### config.mk
export PLATFORM = ihp-sg13g2
export DESIGN_NAME = instr_encoder_loader_flat
export DESIGN_NICKNAME = d
export VERILOG_FILES = /design/src/rtl/instr_encoder_loader_if.sv /design/src/rtl/instr_encoder_loader.sv /design/src/flat_wrapper.sv
export SDC_FILE = /design/constraint.sdc
export NUM_CORES = 1
export LEC_CHECK = 0
export BUFFER_PORTS_ARGS = -buffer_cell sg13g2_buf_4
export CORE_MARGIN = 20
export CORE_UTILIZATION = 40
export CTS_BUF_LIST = sg13g2_buf_8 sg13g2_buf_16
export DETAILED_ROUTE_END_ITERATION = 6
export HOLD_SLACK_MARGIN = 0.02
export MAX_ROUTING_LAYER = Metal4
export PLACE_DENSITY = 0.75
export SYNTH_ARGS = -nofsm -noshare
export SYNTH_HDL_FRONTEND = slang
export SYNTH_SLANG_ARGS = --single-unit
### constraint.sdc
create_clock -name clk -period 1.15 [get_ports clk]
set_input_delay 0.115 -clock clk [delete_from_list [all_inputs] [get_ports clk]]
set_output_delay 0.115 -clock clk [all_outputs]
set_load 0.01 [all_outputs]
### src/rtl/instr_encoder_loader_if.sv
// Request-beat stream into the loader and the instruction-memory write bus out of it.
// The loader side uses the slave modport; the driver of requests uses master.
interface instr_encoder_loader_if #(
  parameter int ADDR_W = 6
);
  logic              in_valid;
  logic              in_ready;
  logic [6:0]        in_op_code;
  logic [4:0]        in_rd;
  logic [4:0]        in_rs1;
  logic [4:0]        in_rs2;
  logic [2:0]        in_func3;
  logic              in_func7b5;
  logic [12:0]       in_imm;
  logic              in_last;
  logic              imem_we;
  logic [ADDR_W-1:0] imem_addr;
  logic [31:0]       imem_wdata;

  modport master (
    output in_valid, in_op_code, in_rd, in_rs1, in_rs2, in_func3, in_func7b5, in_imm, in_last,
    input  in_ready, imem_we, imem_addr, imem_wdata
  );

  modport slave (
    input  in_valid, in_op_code, in_rd, in_rs1, in_rs2, in_func3, in_func7b5, in_imm, in_last,
    output in_ready, imem_we, imem_addr, imem_wdata
  );
endinterface

### src/rtl/instr_encoder_loader.sv
// Packs field-level instruction requests into RV32I words (R/I/S/B) and writes them to
// consecutive instruction-memory words, holding the core until a clean load completes.
module instr_encoder_loader #(
  parameter int ADDR_W    = 6,
  parameter int BASE_ADDR = 0
) (
  input  logic                  clk,
  input  logic                  reset,
  input  logic                  start,
  instr_encoder_loader_if.slave bus,
  output logic                  cpu_hold,
  output logic                  done,
  output logic                  error,
  output logic [1:0]            err_code,
  output logic [ADDR_W:0]       count
);
  localparam logic [6:0] OP_LOAD  = 7'b0000011;
  localparam logic [6:0] OP_IALU  = 7'b0010011;
  localparam logic [6:0] OP_STORE = 7'b0100011;
  localparam logic [6:0] OP_RALU  = 7'b0110011;
  localparam logic [6:0] OP_BR    = 7'b1100011;

  localparam logic [ADDR_W:0]   LAST_FREE = (ADDR_W+1)'((2**ADDR_W) - 1);
  localparam logic [ADDR_W-1:0] BASE      = ADDR_W'(BASE_ADDR);

  typedef enum logic [1:0] {S_IDLE, S_LOAD, S_DONE} state_t;

  state_t            state_reg, state_next;
  logic [ADDR_W:0]   count_reg, count_next;
  logic              error_reg, error_next;
  logic [1:0]        code_reg, code_next;
  logic              we_reg, we_next;
  logic [ADDR_W-1:0] addr_reg, addr_next;
  logic [31:0]       wdata_reg, wdata_next;

  logic [31:0] word;
  logic        bad_op;
  logic        misaligned;
  logic        accept;

  always_comb begin
    word   = 32'h0;
    bad_op = 1'b0;
    case (bus.in_op_code)
      OP_LOAD, OP_IALU:
        word = {bus.in_imm[11:0], bus.in_rs1, bus.in_func3, bus.in_rd, bus.in_op_code};
      OP_STORE:
        word = {bus.in_imm[11:5], bus.in_rs2, bus.in_rs1, bus.in_func3, bus.in_imm[4:0],
                bus.in_op_code};
      OP_RALU:
        word = {1'b0, bus.in_func7b5, 5'b00000, bus.in_rs2, bus.in_rs1, bus.in_func3, bus.in_rd,
                bus.in_op_code};
      OP_BR:
        word = {bus.in_imm[12], bus.in_imm[10:5], bus.in_rs2, bus.in_rs1, bus.in_func3,
                bus.in_imm[4:1], bus.in_imm[11], bus.in_op_code};
      default:
        bad_op = 1'b1;
    endcase
  end

  assign misaligned = (bus.in_op_code == OP_BR) && bus.in_imm[0];
  // Capacity is exhausted once the MSB of count is set; the address can never wrap.
  assign bus.in_ready = (state_reg == S_LOAD) && !count_reg[ADDR_W];
  assign accept       = bus.in_valid && bus.in_ready && !start;

  always_comb begin
    state_next = state_reg;
    count_next = count_reg;
    error_next = error_reg;
    code_next  = code_reg;
    we_next    = 1'b0;
    addr_next  = addr_reg;
    wdata_next = wdata_reg;
    if (start) begin
      state_next = S_LOAD;
      count_next = '0;
      error_next = 1'b0;
      code_next  = 2'b00;
      addr_next  = BASE;
    end else if (accept) begin
      if (bad_op || misaligned) begin
        // Beat is consumed without a write; only the first error of a session is recorded.
        if (!error_reg) begin
          error_next = 1'b1;
          code_next  = bad_op ? 2'b01 : 2'b11;
        end
        if (bus.in_last) state_next = S_DONE;
      end else begin
        we_next    = 1'b1;
        addr_next  = BASE + count_reg[ADDR_W-1:0];
        wdata_next = word;
        count_next = count_reg + 1'b1;
        if (bus.in_last) begin
          state_next = S_DONE;
        end else if (count_reg == LAST_FREE) begin
          state_next = S_DONE;
          if (!error_reg) begin
            error_next = 1'b1;
            code_next  = 2'b10;
          end
        end
      end
    end
  end

  always_ff @(posedge clk) begin
    if (reset) begin
      state_reg <= S_IDLE;
      count_reg <= '0;
      error_reg <= 1'b0;
      code_reg  <= 2'b00;
      we_reg    <= 1'b0;
      addr_reg  <= BASE;
      wdata_reg <= 32'h0;
    end else begin
      state_reg <= state_next;
      count_reg <= count_next;
      error_reg <= error_next;
      code_reg  <= code_next;
      we_reg    <= we_next;
      addr_reg  <= addr_next;
      wdata_reg <= wdata_next;
    end
  end

  // A reset raised during the write cycle kills the strobe immediately.
  assign bus.imem_we    = we_reg && !reset;
  assign bus.imem_addr  = addr_reg;
  assign bus.imem_wdata = wdata_reg;
  assign done           = (state_reg == S_DONE);
  assign cpu_hold       = (state_reg != S_DONE) || error_reg;
  assign error          = error_reg;
  assign err_code       = code_reg;
  assign count          = count_reg;
endmodule

### src/flat_wrapper.sv
// flat-port wrapper written by rule: the top's interface ports become plain ports
module instr_encoder_loader_flat 
#(
  parameter int ADDR_W    = 6,
  parameter int BASE_ADDR = 0
)
  (clk, reset, start, cpu_hold, done, error, err_code, count, bus_in_valid, bus_in_op_code, bus_in_rd, bus_in_rs1, bus_in_rs2, bus_in_func3, bus_in_func7b5, bus_in_imm, bus_in_last, bus_in_ready, bus_imem_we, bus_imem_addr, bus_imem_wdata);
  instr_encoder_loader_if #(.ADDR_W(ADDR_W)) bus_i ();
  input  logic clk;
  input  logic reset;
  input  logic start;
  output logic cpu_hold;
  output logic done;
  output logic error;
  output logic [1:0] err_code;
  output logic [ADDR_W:0] count;
  input wire logic [$bits(bus_i.in_valid)-1:0] bus_in_valid;
  input wire logic [$bits(bus_i.in_op_code)-1:0] bus_in_op_code;
  input wire logic [$bits(bus_i.in_rd)-1:0] bus_in_rd;
  input wire logic [$bits(bus_i.in_rs1)-1:0] bus_in_rs1;
  input wire logic [$bits(bus_i.in_rs2)-1:0] bus_in_rs2;
  input wire logic [$bits(bus_i.in_func3)-1:0] bus_in_func3;
  input wire logic [$bits(bus_i.in_func7b5)-1:0] bus_in_func7b5;
  input wire logic [$bits(bus_i.in_imm)-1:0] bus_in_imm;
  input wire logic [$bits(bus_i.in_last)-1:0] bus_in_last;
  output wire logic [$bits(bus_i.in_ready)-1:0] bus_in_ready;
  output wire logic [$bits(bus_i.imem_we)-1:0] bus_imem_we;
  output wire logic [$bits(bus_i.imem_addr)-1:0] bus_imem_addr;
  output wire logic [$bits(bus_i.imem_wdata)-1:0] bus_imem_wdata;
  assign bus_i.in_valid = bus_in_valid;
  assign bus_i.in_op_code = bus_in_op_code;
  assign bus_i.in_rd = bus_in_rd;
  assign bus_i.in_rs1 = bus_in_rs1;
  assign bus_i.in_rs2 = bus_in_rs2;
  assign bus_i.in_func3 = bus_in_func3;
  assign bus_i.in_func7b5 = bus_in_func7b5;
  assign bus_i.in_imm = bus_in_imm;
  assign bus_i.in_last = bus_in_last;
  assign bus_in_ready = bus_i.in_ready;
  assign bus_imem_we = bus_i.imem_we;
  assign bus_imem_addr = bus_i.imem_addr;
  assign bus_imem_wdata = bus_i.imem_wdata;
  instr_encoder_loader #(.ADDR_W(ADDR_W), .BASE_ADDR(BASE_ADDR)) u_core (.clk(clk), .reset(reset), .start(start), .bus(bus_i), .cpu_hold(cpu_hold), .done(done), .error(error), .err_code(err_code), .count(count));
endmodule
==> out/qor.yml, run 1 <==
seq_area_frac_synth_pct: 53.0
use_metal3_pct: 10.4
syn2layout_area_growth_pct: 50.3
cp_slowest_cell: "and3_2"
min_period_over_period_pct: 98.1
synth_area_per_cell_sq_um: 16.6
final_common_cell: "buf_4"
min_period_ns: 1.13
initial_utilization_pct: 41.4
grt_pass1_vias: 2386
multi_input_area_sq_mm: 0.00188
drtPass1Iterations: 4
clkLatencyLatePin_ns: 0.17
dr_wl_metal3_um: 4540
place_congestion: 0.689
wl_per_cell_um: 24.2
dp_hpwl_um: 8760
tightest_slew_ns: 0.263
ioPinCount: 96
synthCells: 268
dieArea_sq_mm: 0.0211
metal2_usage_pct: 17.8
portBuffers: 93
max_stage_delay_ns: 0.24
ant_nets: 0
fill_cells: 567
start_kind: "register"
drtIter0Drc: 122
arrival_ns: 1.18
slew_violations: 0
coreArea_sq_mm: 0.0107
htree_num_levels: 3
required_ns: 1.20
cts_tree: "done"
fin_nets: 487
path_cells: "nand2b_2 > nor4_2 > and3_2 > buf_8 > buf_16 > nand2_1 > a21oi_2"
grt.overflow.total: 0
cp_num_buf_inv: 2
crit_path_end_kind: "register"
synth_top_area_share_pct: 53.0
yosys-top-cells-area: "dfrbpq_1 53%, nand2_1 8.8%, a21oi_1 6.5%, nand3_1 3.1%, nor2_1 2.5%"
crit_type: "register to register"
metal4_usage_pct: 0
synthDistinctLibCells: 33
metal2_length_um: 5930
finClkSkew_ns: 0.00202
slew_headroom_pct: 89.5
grt_util_all_layers_pct: 9.50
largest_reg_flops: 29
vdd_drop_max_mv: 18.9
grt.busiest_layer: "Metal2"
synth.cell_area_sq_mm: 0.00444
clock-sinks: 48
tap_cells: 0
drc: 0
final_cell_mix: "95 x buf_4, 50 x nand2_1, 48 x tiehi, 47 x dfrbpq_1, 29 x buf_1"
routed-via-count: 2371
routed_wl_um: 10700
std_cell_rows: 27
drv_fanout: 0
finalHoldViolations: 0
regArea_sq_mm: 0.00235
crit_family: "simple AND/OR/NAND/NOR gates"
setup_viol: 0
ys_ff_latch: 48
critPathMaxFanout: 8
yosys.area.top_type: "dfrbpq_1"
outcome: "finished, final reports clean"
routed_via_density: 5.38
antenna_found_initial: 0
grt_max_degree: 9
grt_pass1_wl_um: 16100
max_freq_mhz: 887
clockRootBuffer: "buf_8"
powerDensity_mw_per_mm2: 519
die_y_um: 145
final_util_pct: 62.2
drv_cap: 0
wl_metal4_um: 190
yosys_warnings: 1
cts_buffer_depth: 2
rsz0062_at_grt: "true"
num_antenna_cells: 0
drive_gt1_share_pct: 30.2
hold_class: "primary input to register"
cts_inserted_buffers: 9
fin_worst_hold_slack_ns: 0.105
clk_pin_slew_ns: 0.03
die_x_um: 145
power.leakage_nw: 301
## cell usage after synthesis (all sizes together)
master,n
tiehi,1
or4,1
a21o,7
nand3b,7
and4,1
xnor2,1
or2,3
and2,5
nor3,4
tielo,1
a21oi,32
a221oi,2
o21ai,11
and3,2
nand2,54
buf,19
nand4,2
or3,3
inv,3
nor4,5
a22oi,7
nand3,15
xor2,1
nor2b,9
dfrbpq,48
nand2b,9
nor2,15
## tightest hold or removal path, stage by stage
cell,delay [ns]
buf_4,0.06
nand2_2,0.03
a21oi_1,0.04
## power by group
group,switching (W),internal (W)
clock,0.000405,0.000575
combinational,0.000104,0.000110
sequential,0.00000303,0.00227
total,0.000512,0.00295
## path summary, 6_finish.rpt
kind | end | start | slack, ns | cells after the start
min reg2reg | u_core.bus.imem_wdata[10] | u_core.bus.imem_wdata[10] | 0.30 | 2
min | u_core.bus.imem_wdata[13] | bus_in_func3[1] | 0.11 | 3
max | u_core.bus.imem_wdata[15] | u_core.count[6] | 0.02 | 7
max reg2reg | u_core.bus.imem_wdata[15] | u_core.count[6] | 0.02 | 7
## what timing repair did
action,4_1_cts,5_1_grt
hold buffers,0,0
gates resized for setup,3,29
setup buffers,1,4
hold endpoints to repair,0,0
endpoints found under the setup margin,6,36
pin swaps,1,11
## stage by stage
step	worst slack, ns	instance area [sq um]	cells	setup TNS [ns]	total power, W
floorplan	0.0504	4790	316	0	0.00237
global placement	0.0123	6210	427	0	0.00249
detailed placement	-0.0256	6210	427	-0.0280	0.00250
CTS	0.00743	6430	437	0	0.00348
global route	-0.0271	6670	441	-0.229	0.00357
finish	0.0222	6670	441	0	0.00347
## logic make-up after synthesis
group / share of synthesized area [%]
AO/OA/AOI/OAI: 13.2
AND/OR/NAND/NOR: 26.9
other: 0.327
XOR/XNOR: 0.654
flip-flops: 53.0
buffers and inverters: 5.97
## area by class of cell
type	instances	area share (%)
Timing Repair Buffer	135	27.7
Tie cell	50	5.44
Multi-Input combinational cell	196	28.1
Inverter	3	0.245
Clock buffer	9	3.18
Sequential cell	48	35.3
## layer usage
metal   share of wire (%)  up-vias
Metal5                  0        -
Metal2                 56     1061
Metal1                  -     1261
Metal3                 43       49
Metal4                1.8        0
(Power assumes the default switching activity.)
==> run 2: changes to the inputs <==
--- a/config.mk
+++ b/config.mk
@@ -5,14 +5,15 @@
 export SDC_FILE = /design/constraint.sdc
 export NUM_CORES = 1
 export LEC_CHECK = 0
+export ABC_AREA = 1
 export BUFFER_PORTS_ARGS = -buffer_cell sg13g2_buf_4
 export CORE_MARGIN = 20
-export CORE_UTILIZATION = 40
+export CORE_UTILIZATION = 50
 export CTS_BUF_LIST = sg13g2_buf_8 sg13g2_buf_16
 export DETAILED_ROUTE_END_ITERATION = 6
 export HOLD_SLACK_MARGIN = 0.02
 export MAX_ROUTING_LAYER = Metal4
-export PLACE_DENSITY = 0.75
+export PLACE_DENSITY = 0.89
 export SYNTH_ARGS = -nofsm -noshare
 export SYNTH_HDL_FRONTEND = slang
 export SYNTH_SLANG_ARGS = --single-unit
==> out/qor.yml, run 2 <==
outcome: "finished, final reports clean"
grt_util_all_layers_pct: 11.6  # +2.1 points
finClkSkew_ns: 0.00259  # +0.000570 ns
yosys-top-cells-area: "dfrbpq_1 54%, a21oi_1 7.1%, nand2_1 6.3%, o21ai_1 6.2%, inv_1 4.7%"
ioPinCount: 96  # unchanged
initial_utilization_pct: 51.7  # +10 points
switching_share_pct: 14.3  # -0.45 points
drv_fanout: 0  # unchanged
routed_via_density: 5.12  # -4.8%
drtPass1Iterations: 4  # unchanged
regArea_sq_mm: 0.00235  # unchanged
synth_area_per_cell_sq_um: 15.4  # -7.2%
syn2layout_area_growth_pct: 48.6
clk_pin_slew_ns: 0.03  # about the same
min_period_over_period_pct: 96.3  # -1.7 points
crit_family: "buffers and inverters"
yosys.area.top_type: "dfrbpq_1"
final_common_cell: "buf_4"
grt_pass1_vias: 2359  # -1.1%
portBuffers: 93  # unchanged
max_freq_mhz: 903  # +1.8%
rsz0062_at_grt: "true"
setup-tns-final_ns: 0  # unchanged
cts_tree: "done"
dieArea_sq_mm: 0.0178  # -16%
num_antenna_cells: 0  # unchanged
tap_cells: 0  # unchanged
cts_buffer_depth: 2  # unchanged
wl_per_cell_um: 22.8  # -5.6%
seq_area_frac_synth_pct: 53.9  # +0.88 points
cp_slowest_cell: "dfrbpq_2"
clock-sinks: 48  # unchanged
die_y_um: 133  # -8.2%
ys.flop_type: "dfrbpq_1"
pwr-share-seq_pct: 66.1  # +0.6 points
p_sw_w: 0.000492  # -3.9%
path_cells: "inv_2 > nor3_2 > nand2_2 > nor3_2 > buf_8 > buf_8 > buf_4 > o21ai_1 > a21oi_1"
synthTopCellsByCount: "48 x dfrbpq_1, 38 x inv_1, 38 x nand2_1, 34 x a21oi_1, 30 x o21ai_1"
multi_input_area_sq_mm: 0.00157  # -16%
cts_inserted_buffers: 9  # unchanged
metal2_usage_pct: 22.0  # +4.1 points
ant_nets: 0  # unchanged
finalHoldViolations: 0  # unchanged
p_clk_share_pct: 28.5  # +0.2 points
vdd_drop_max_mv: 7.81  # -59%
regToRegStartpoint: "u_core.state_reg[0]"
clockRootBuffer: "buf_8"
antenna_found_initial: 0  # unchanged
grt_pass1_wl_um: 16000  # -0.59%
coreArea_sq_mm: 0.00845  # -21%
power.leakage_nw: 174  # -42%
grt.overflow.total: 0  # unchanged
metal4_usage_pct: 0.216  # +0.22 points
max_stage_delay_ns: 0.18  # -0.06 ns
synth_top_area_share_pct: 53.9  # +0.88 points
cp_num_buf_inv: 4  # +2
hold_class: "primary input to register"
drive_gt1_share_pct: 29.6  # -0.54 points
setup_viol: 0  # unchanged
die_x_um: 133  # -8.2%
min_from: "reset"
critPathMaxFanout: 7  # -1
required_ns: 1.19  # about the same
dp_hpwl_um: 8590  # -2.0%
slew_violations: 0  # unchanged
synthDistinctLibCells: 27  # -18%
ys_ff_latch: 48  # unchanged
fill_cells: 376  # -34%
crit_path_end_kind: "register"
start_kind: "register"
clkLatencyLatePin_ns: 0.17  # about the same
place_congestion: 0.683  # -0.80%
drv_cap: 0  # unchanged
drc: 0  # unchanged
final_cell_mix: "95 x buf_4, 48 x tiehi, 47 x dfrbpq_1, 38 x inv_1, 37 x nand2_1"
use_metal3_pct: 12.3  # +1.9 points
grt.busiest_layer: "Metal2"
tightest_slew_ns: 0.294  # +0.0303 ns
synthCells: 284  # +6.0%
arrival_ns: 1.15  # -0.03 ns
std_cell_rows: 24  # -11%
combPwrFrac_pct: 5.4  # -0.8 points
powerDensity_mw_per_mm2: 529  # +1.9%
slew_headroom_pct: 88.3  # -1.2 points
yosys_warnings: 1  # unchanged
routed_wl_um: 10200  # -3.9%
p_int_w: 0.00294  # -0.40%
min_period_ns: 1.11  # -0.0201 ns
crit_type: "register to register"
routed-via-count: 2298  # -3.1%
crit_path_start: "u_core.state_reg[0]"
htree_num_levels: 3  # unchanged
fin_nets: 495  # +1.6%
grt_max_degree: 9  # unchanged
finalPower_w: 0.00343  # -0.93%
yosys.cell_count.top_type: "dfrbpq_1"
drtIter0Drc: 117  # -4.1%
largest_reg_flops: 29  # unchanged
synth.cell_area_sq_mm: 0.00437  # -1.6%
==> run 2: power by group through the flow <==
stage / combinational (W) / sequential, W / clock (W)
global placement: 0.000172 / 0.00229 / 0
detailed placement: 0.000176 / 0.00229 / 0
floorplan: 0.0000654 / 0.00229 / 0
finish: 0.000185 / 0.00227 / 0.000978
CTS: 0.000178 / 0.00227 / 0.000998
global route: 0.000204 / 0.00227 / 0.00104
==> run 2: layout make-up <==
type | count | share of cell area, %
multi-input combinational | 177 | 24.3
inverter | 43 | 3.91
tie | 50 | 5.59
timing repair buffer | 122 | 26.7
clock buffer | 9 | 3.27
sequential | 48 | 36.3
==> run 2: what timing repair did <==
item                       in CTS  in global routing
gates resized for setup         0                 10
setup endpoints to repair       0                 19
hold buffers                    0                  0
setup buffers                   0                  3
==> run 2: path summary, 6_finish.rpt <==
| kind | end | depth (start not counted) | slack, ns |
|---|---|---|---|
| setup / recovery | u_core.bus.imem_wdata[11] | 9 | 0.04 |
| hold / removal | u_core.state_reg[0] | 2 | 0.1 |
| setup reg to reg | u_core.bus.imem_wdata[11] | 9 | 0.04 |
| hold reg to reg | u_core.err_code[1] | 2 | 0.29 |
==> run 2: worst register-to-register path, stage by stage, from the launching register on <==
cell and delay (ns):
dfrbpq_2 0.18, inv_2 0.03, nor3_2 0.12, nand2_2 0.07, nor3_2 0.11, buf_8 0.13, buf_8 0.08, buf_4 0.10
o21ai_1 0.06, a21oi_1 0.09
==> run 2: metrics by stage <==
stage / hold slack [ns] / cell area [sq um] / util, % / instances / setup WS, ns
after floorplan: 0.214 / 4710 / - / 332 / 0.0764
after global placement: 0.269 / 6190 / 73.3 / 437 / 0.0462
after detailed placement: 0.274 / 6190 / 73.3 / 437 / -0.00274
after CTS: 0.0794 / 6400 / 75.8 / 446 / 0.0316
after global routing: 0.0800 / 6490 / 76.8 / 449 / -0.0432
final: 0.0954 / 6490 / 76.8 / 449 / 0.0424
==> run 2: logic make-up (layout without fill, tap and decap cells) <==
logic type | Yosys count | after routing | share of synthesized area, %
AOI/OAI and AO/OA | 69 | 69 | 14.6
and+or+nand+nor | 106 | 106 | 20.0
other | 2 | 50 | 0.333
xor gates and xnor gates | 2 | 2 | 0.665
buffers and inverters | 57 | 174 | 10.5
DFF | 48 | 48 | 53.9
==> run 2: metal layers <==
metal / wire, um / part of all wire (%)
Metal2: 5640 / 55
Metal3: 4270 / 42
Metal4: 338 / 3.3
Metal5: 0 / 0
==> run 3: changes to the inputs <==
--- a/config.mk
+++ b/config.mk
@@ -5,15 +5,15 @@
 export SDC_FILE = /design/constraint.sdc
 export NUM_CORES = 1
 export LEC_CHECK = 0
-export ABC_AREA = 1
 export BUFFER_PORTS_ARGS = -buffer_cell sg13g2_buf_4
 export CORE_MARGIN = 20
-export CORE_UTILIZATION = 50
+export CORE_UTILIZATION = 51
 export CTS_BUF_LIST = sg13g2_buf_8 sg13g2_buf_16
 export DETAILED_ROUTE_END_ITERATION = 6
 export HOLD_SLACK_MARGIN = 0.02
 export MAX_ROUTING_LAYER = Metal4
-export PLACE_DENSITY = 0.89
+export PLACE_DENSITY = 0.9
+export SLEW_MARGIN = 20
 export SYNTH_ARGS = -nofsm -noshare
 export SYNTH_HDL_FRONTEND = slang
 export SYNTH_SLANG_ARGS = --single-unit
==> out/qor.yml, run 3 (same netlist as run 1, synthesis figures left out) <==
hold_class: "primary input to register"
initial_utilization_pct: 54.8  # +3.1 points
fin_nets: 487  # -1.6%
cts_inserted_buffers: 9  # unchanged
place_congestion: 0.717  # +5.0%
routed-via-count: 2411  # +4.9%
grt_pass1_vias: 2422  # +2.7%
wl_metal4_um: 304  # -10%
crit_path_end_kind: "register"
final_common_cell: "buf_4"
rsz0062_at_grt: "true"
max_freq_mhz: 837  # -7.2%
tap_cells: 0  # unchanged
drv_fanout: 0  # unchanged
die_y_um: 133  # -0.12%
power.leakage_nw: 155  # -11%
arrival_ns: 1.24  # +0.09 ns
final_cell_area_sq_mm: 0.00650  # +0.25%
std_cell_rows: 23  # -4.2%
clkLatencyLatePin_ns: 0.17  # about the same
portBuffers: 93  # unchanged
routed_via_density: 5.47  # +6.8%
dr_wl_metal3_um: 4580  # +7.5%
finClkSkew_ns: 0.00320  # +0.000610 ns
slew_violations: 0  # unchanged
dieArea_sq_mm: 0.0178  # -0.23%
final_cell_mix: "96 x buf_4, 54 x nand2_1, 48 x dfrbpq_1, 48 x tiehi, 31 x buf_1"
clock-sinks: 48  # unchanged
grt.overflow.total: 0  # unchanged
drv_cap: 0  # unchanged
finalHoldViolations: 0  # unchanged
num_antenna_cells: 0  # unchanged
violations: "negative setup slack"
metal2_length_um: 5760  # +2.1%
largest_reg_flops: 29  # unchanged
syn2layout_area_growth_pct: 46.6
ant_nets: 0  # unchanged
required_ns: 1.20  # about the same
outcome: "complete, but fails checks"
htree_num_levels: 3  # unchanged
cts_tree: "done"
crit_type: "register to register"
setup_slack_ns: -0.0441  # -0.0864 ns
critPathMaxFanout: 8  # +1
drc: 0  # unchanged
setup_viol: 8  # +8
routed_wl_um: 10600  # +3.9%
grt_max_degree: 9  # unchanged
start_kind: "register"
vdd_drop_max_mv: 6.69  # -14%
top_layer: "Metal4"
ioPinCount: 96  # unchanged
grt_util_all_layers_pct: 11.3  # -0.24 points
cts_buffer_depth: 2  # unchanged
dp_hpwl_um: 8670  # +1.0%
min_period_ns: 1.19  # +0.0864 ns
clk_pin_slew_ns: 0.03  # about the same
die_x_um: 133  # -0.12%
dpl_cell_area_sq_mm: 0.00615  # -0.56%
final_util_pct: 80.3  # +3.5 points
drive_gt1_share_pct: 27.4  # -2.2 points
antenna_found_initial: 0  # unchanged
slew_headroom_pct: 89.8  # +1.5 points
wl_per_cell_um: 24.1  # +5.8%
powerDensity_mw_per_mm2: 532  # +0.47%
clockRootBuffer: "buf_8"
drtPass1Iterations: 4  # unchanged
tightest_slew_ns: 0.255  # -0.0388 ns
grt_pass1_wl_um: 16000  # +0.27%
drtIter0Drc: 201  # +72%
min_period_over_period_pct: 104  # +7.5 points
coreArea_sq_mm: 0.00810  # -4.2%
run 3: cell type report:
| class | count | area (sq um) |
|---|---|---|
| clock buffers | 9 | 212 |
| fillers | 315 | 1590 |
| inverters | 3 | 16.3 |
| multi-input cells | 196 | 1830 |
| flip-flops and latches | 48 | 2350 |
| tie cells | 50 | 363 |
| repair buffers | 135 | 1730 |
run 3: critical path, cell delays in order, from the launching register on:
cell and delay [ns]:
dfrbpq_1 0.18, nand2b_2 0.12, nor4_2 0.18, nand3_1 0.15, buf_2 0.14, buf_4 0.09, buf_8 0.08, nand2_1 0.06
a21oi_1 0.07
run 3: what timing repair did:
item                       4_1_cts  5_1_grt
gates resized for setup          2       17
hold endpoints to repair         0        0
hold buffers                     0        0
pin swaps                        1        9
setup endpoints to repair       19       34
setup buffers                    1        6
run 3: report_power, final:
part	total [W]	internal, W	switching (W)
Combinational	0.000216	0.000110	0.000105
Sequential	0.00227	0.00227	0.00000276
Clock	0.000972	0.000575	0.000397
Total	0.00346	0.00295	0.000506
run 3: stage by stage:
stage / setup WS (ns) / setup TNS (ns) / instances / power (W) / hold WS, ns
after global routing: -0.133 / -2.49 / 441 / 0.00353 / 0.0977
final: -0.0441 / -0.143 / 441 / 0.00346 / 0.104
after detailed placement: -0.0244 / -0.134 / 426 / 0.00250 / 0.282
after floorplan: 0.0504 / 0 / 316 / 0.00237 / 0.214
after global placement: 0.0265 / 0 / 426 / 0.00249 / 0.274
after CTS: -0.00187 / -0.00227 / 436 / 0.00347 / 0.0938
run 3: worst paths after layout:
kind / end / slack (ns) / cells past startpoint / from
setup / recovery: u_core.bus.imem_wdata[8] / -0.04 / 8 / u_core.count[6]
hold reg to reg: u_core.bus.imem_addr[1] / 0.30 / 2 / u_core.bus.imem_addr[1]
hold / removal: u_core.state_reg[0] / 0.10 / 2 / reset
setup reg to reg: u_core.bus.imem_wdata[8] / -0.04 / 8 / u_core.count[6]
run 3: routing by layer:
| metal | GRT usage, % | vias to the layer above |
|---|---|---|
| Metal5 | - | - |
| Metal4 | 0 | 0 |
| Metal3 | 12.4 | 53 |
| Metal2 | 21.2 | 1107 |
| Metal1 | - | 1251 |
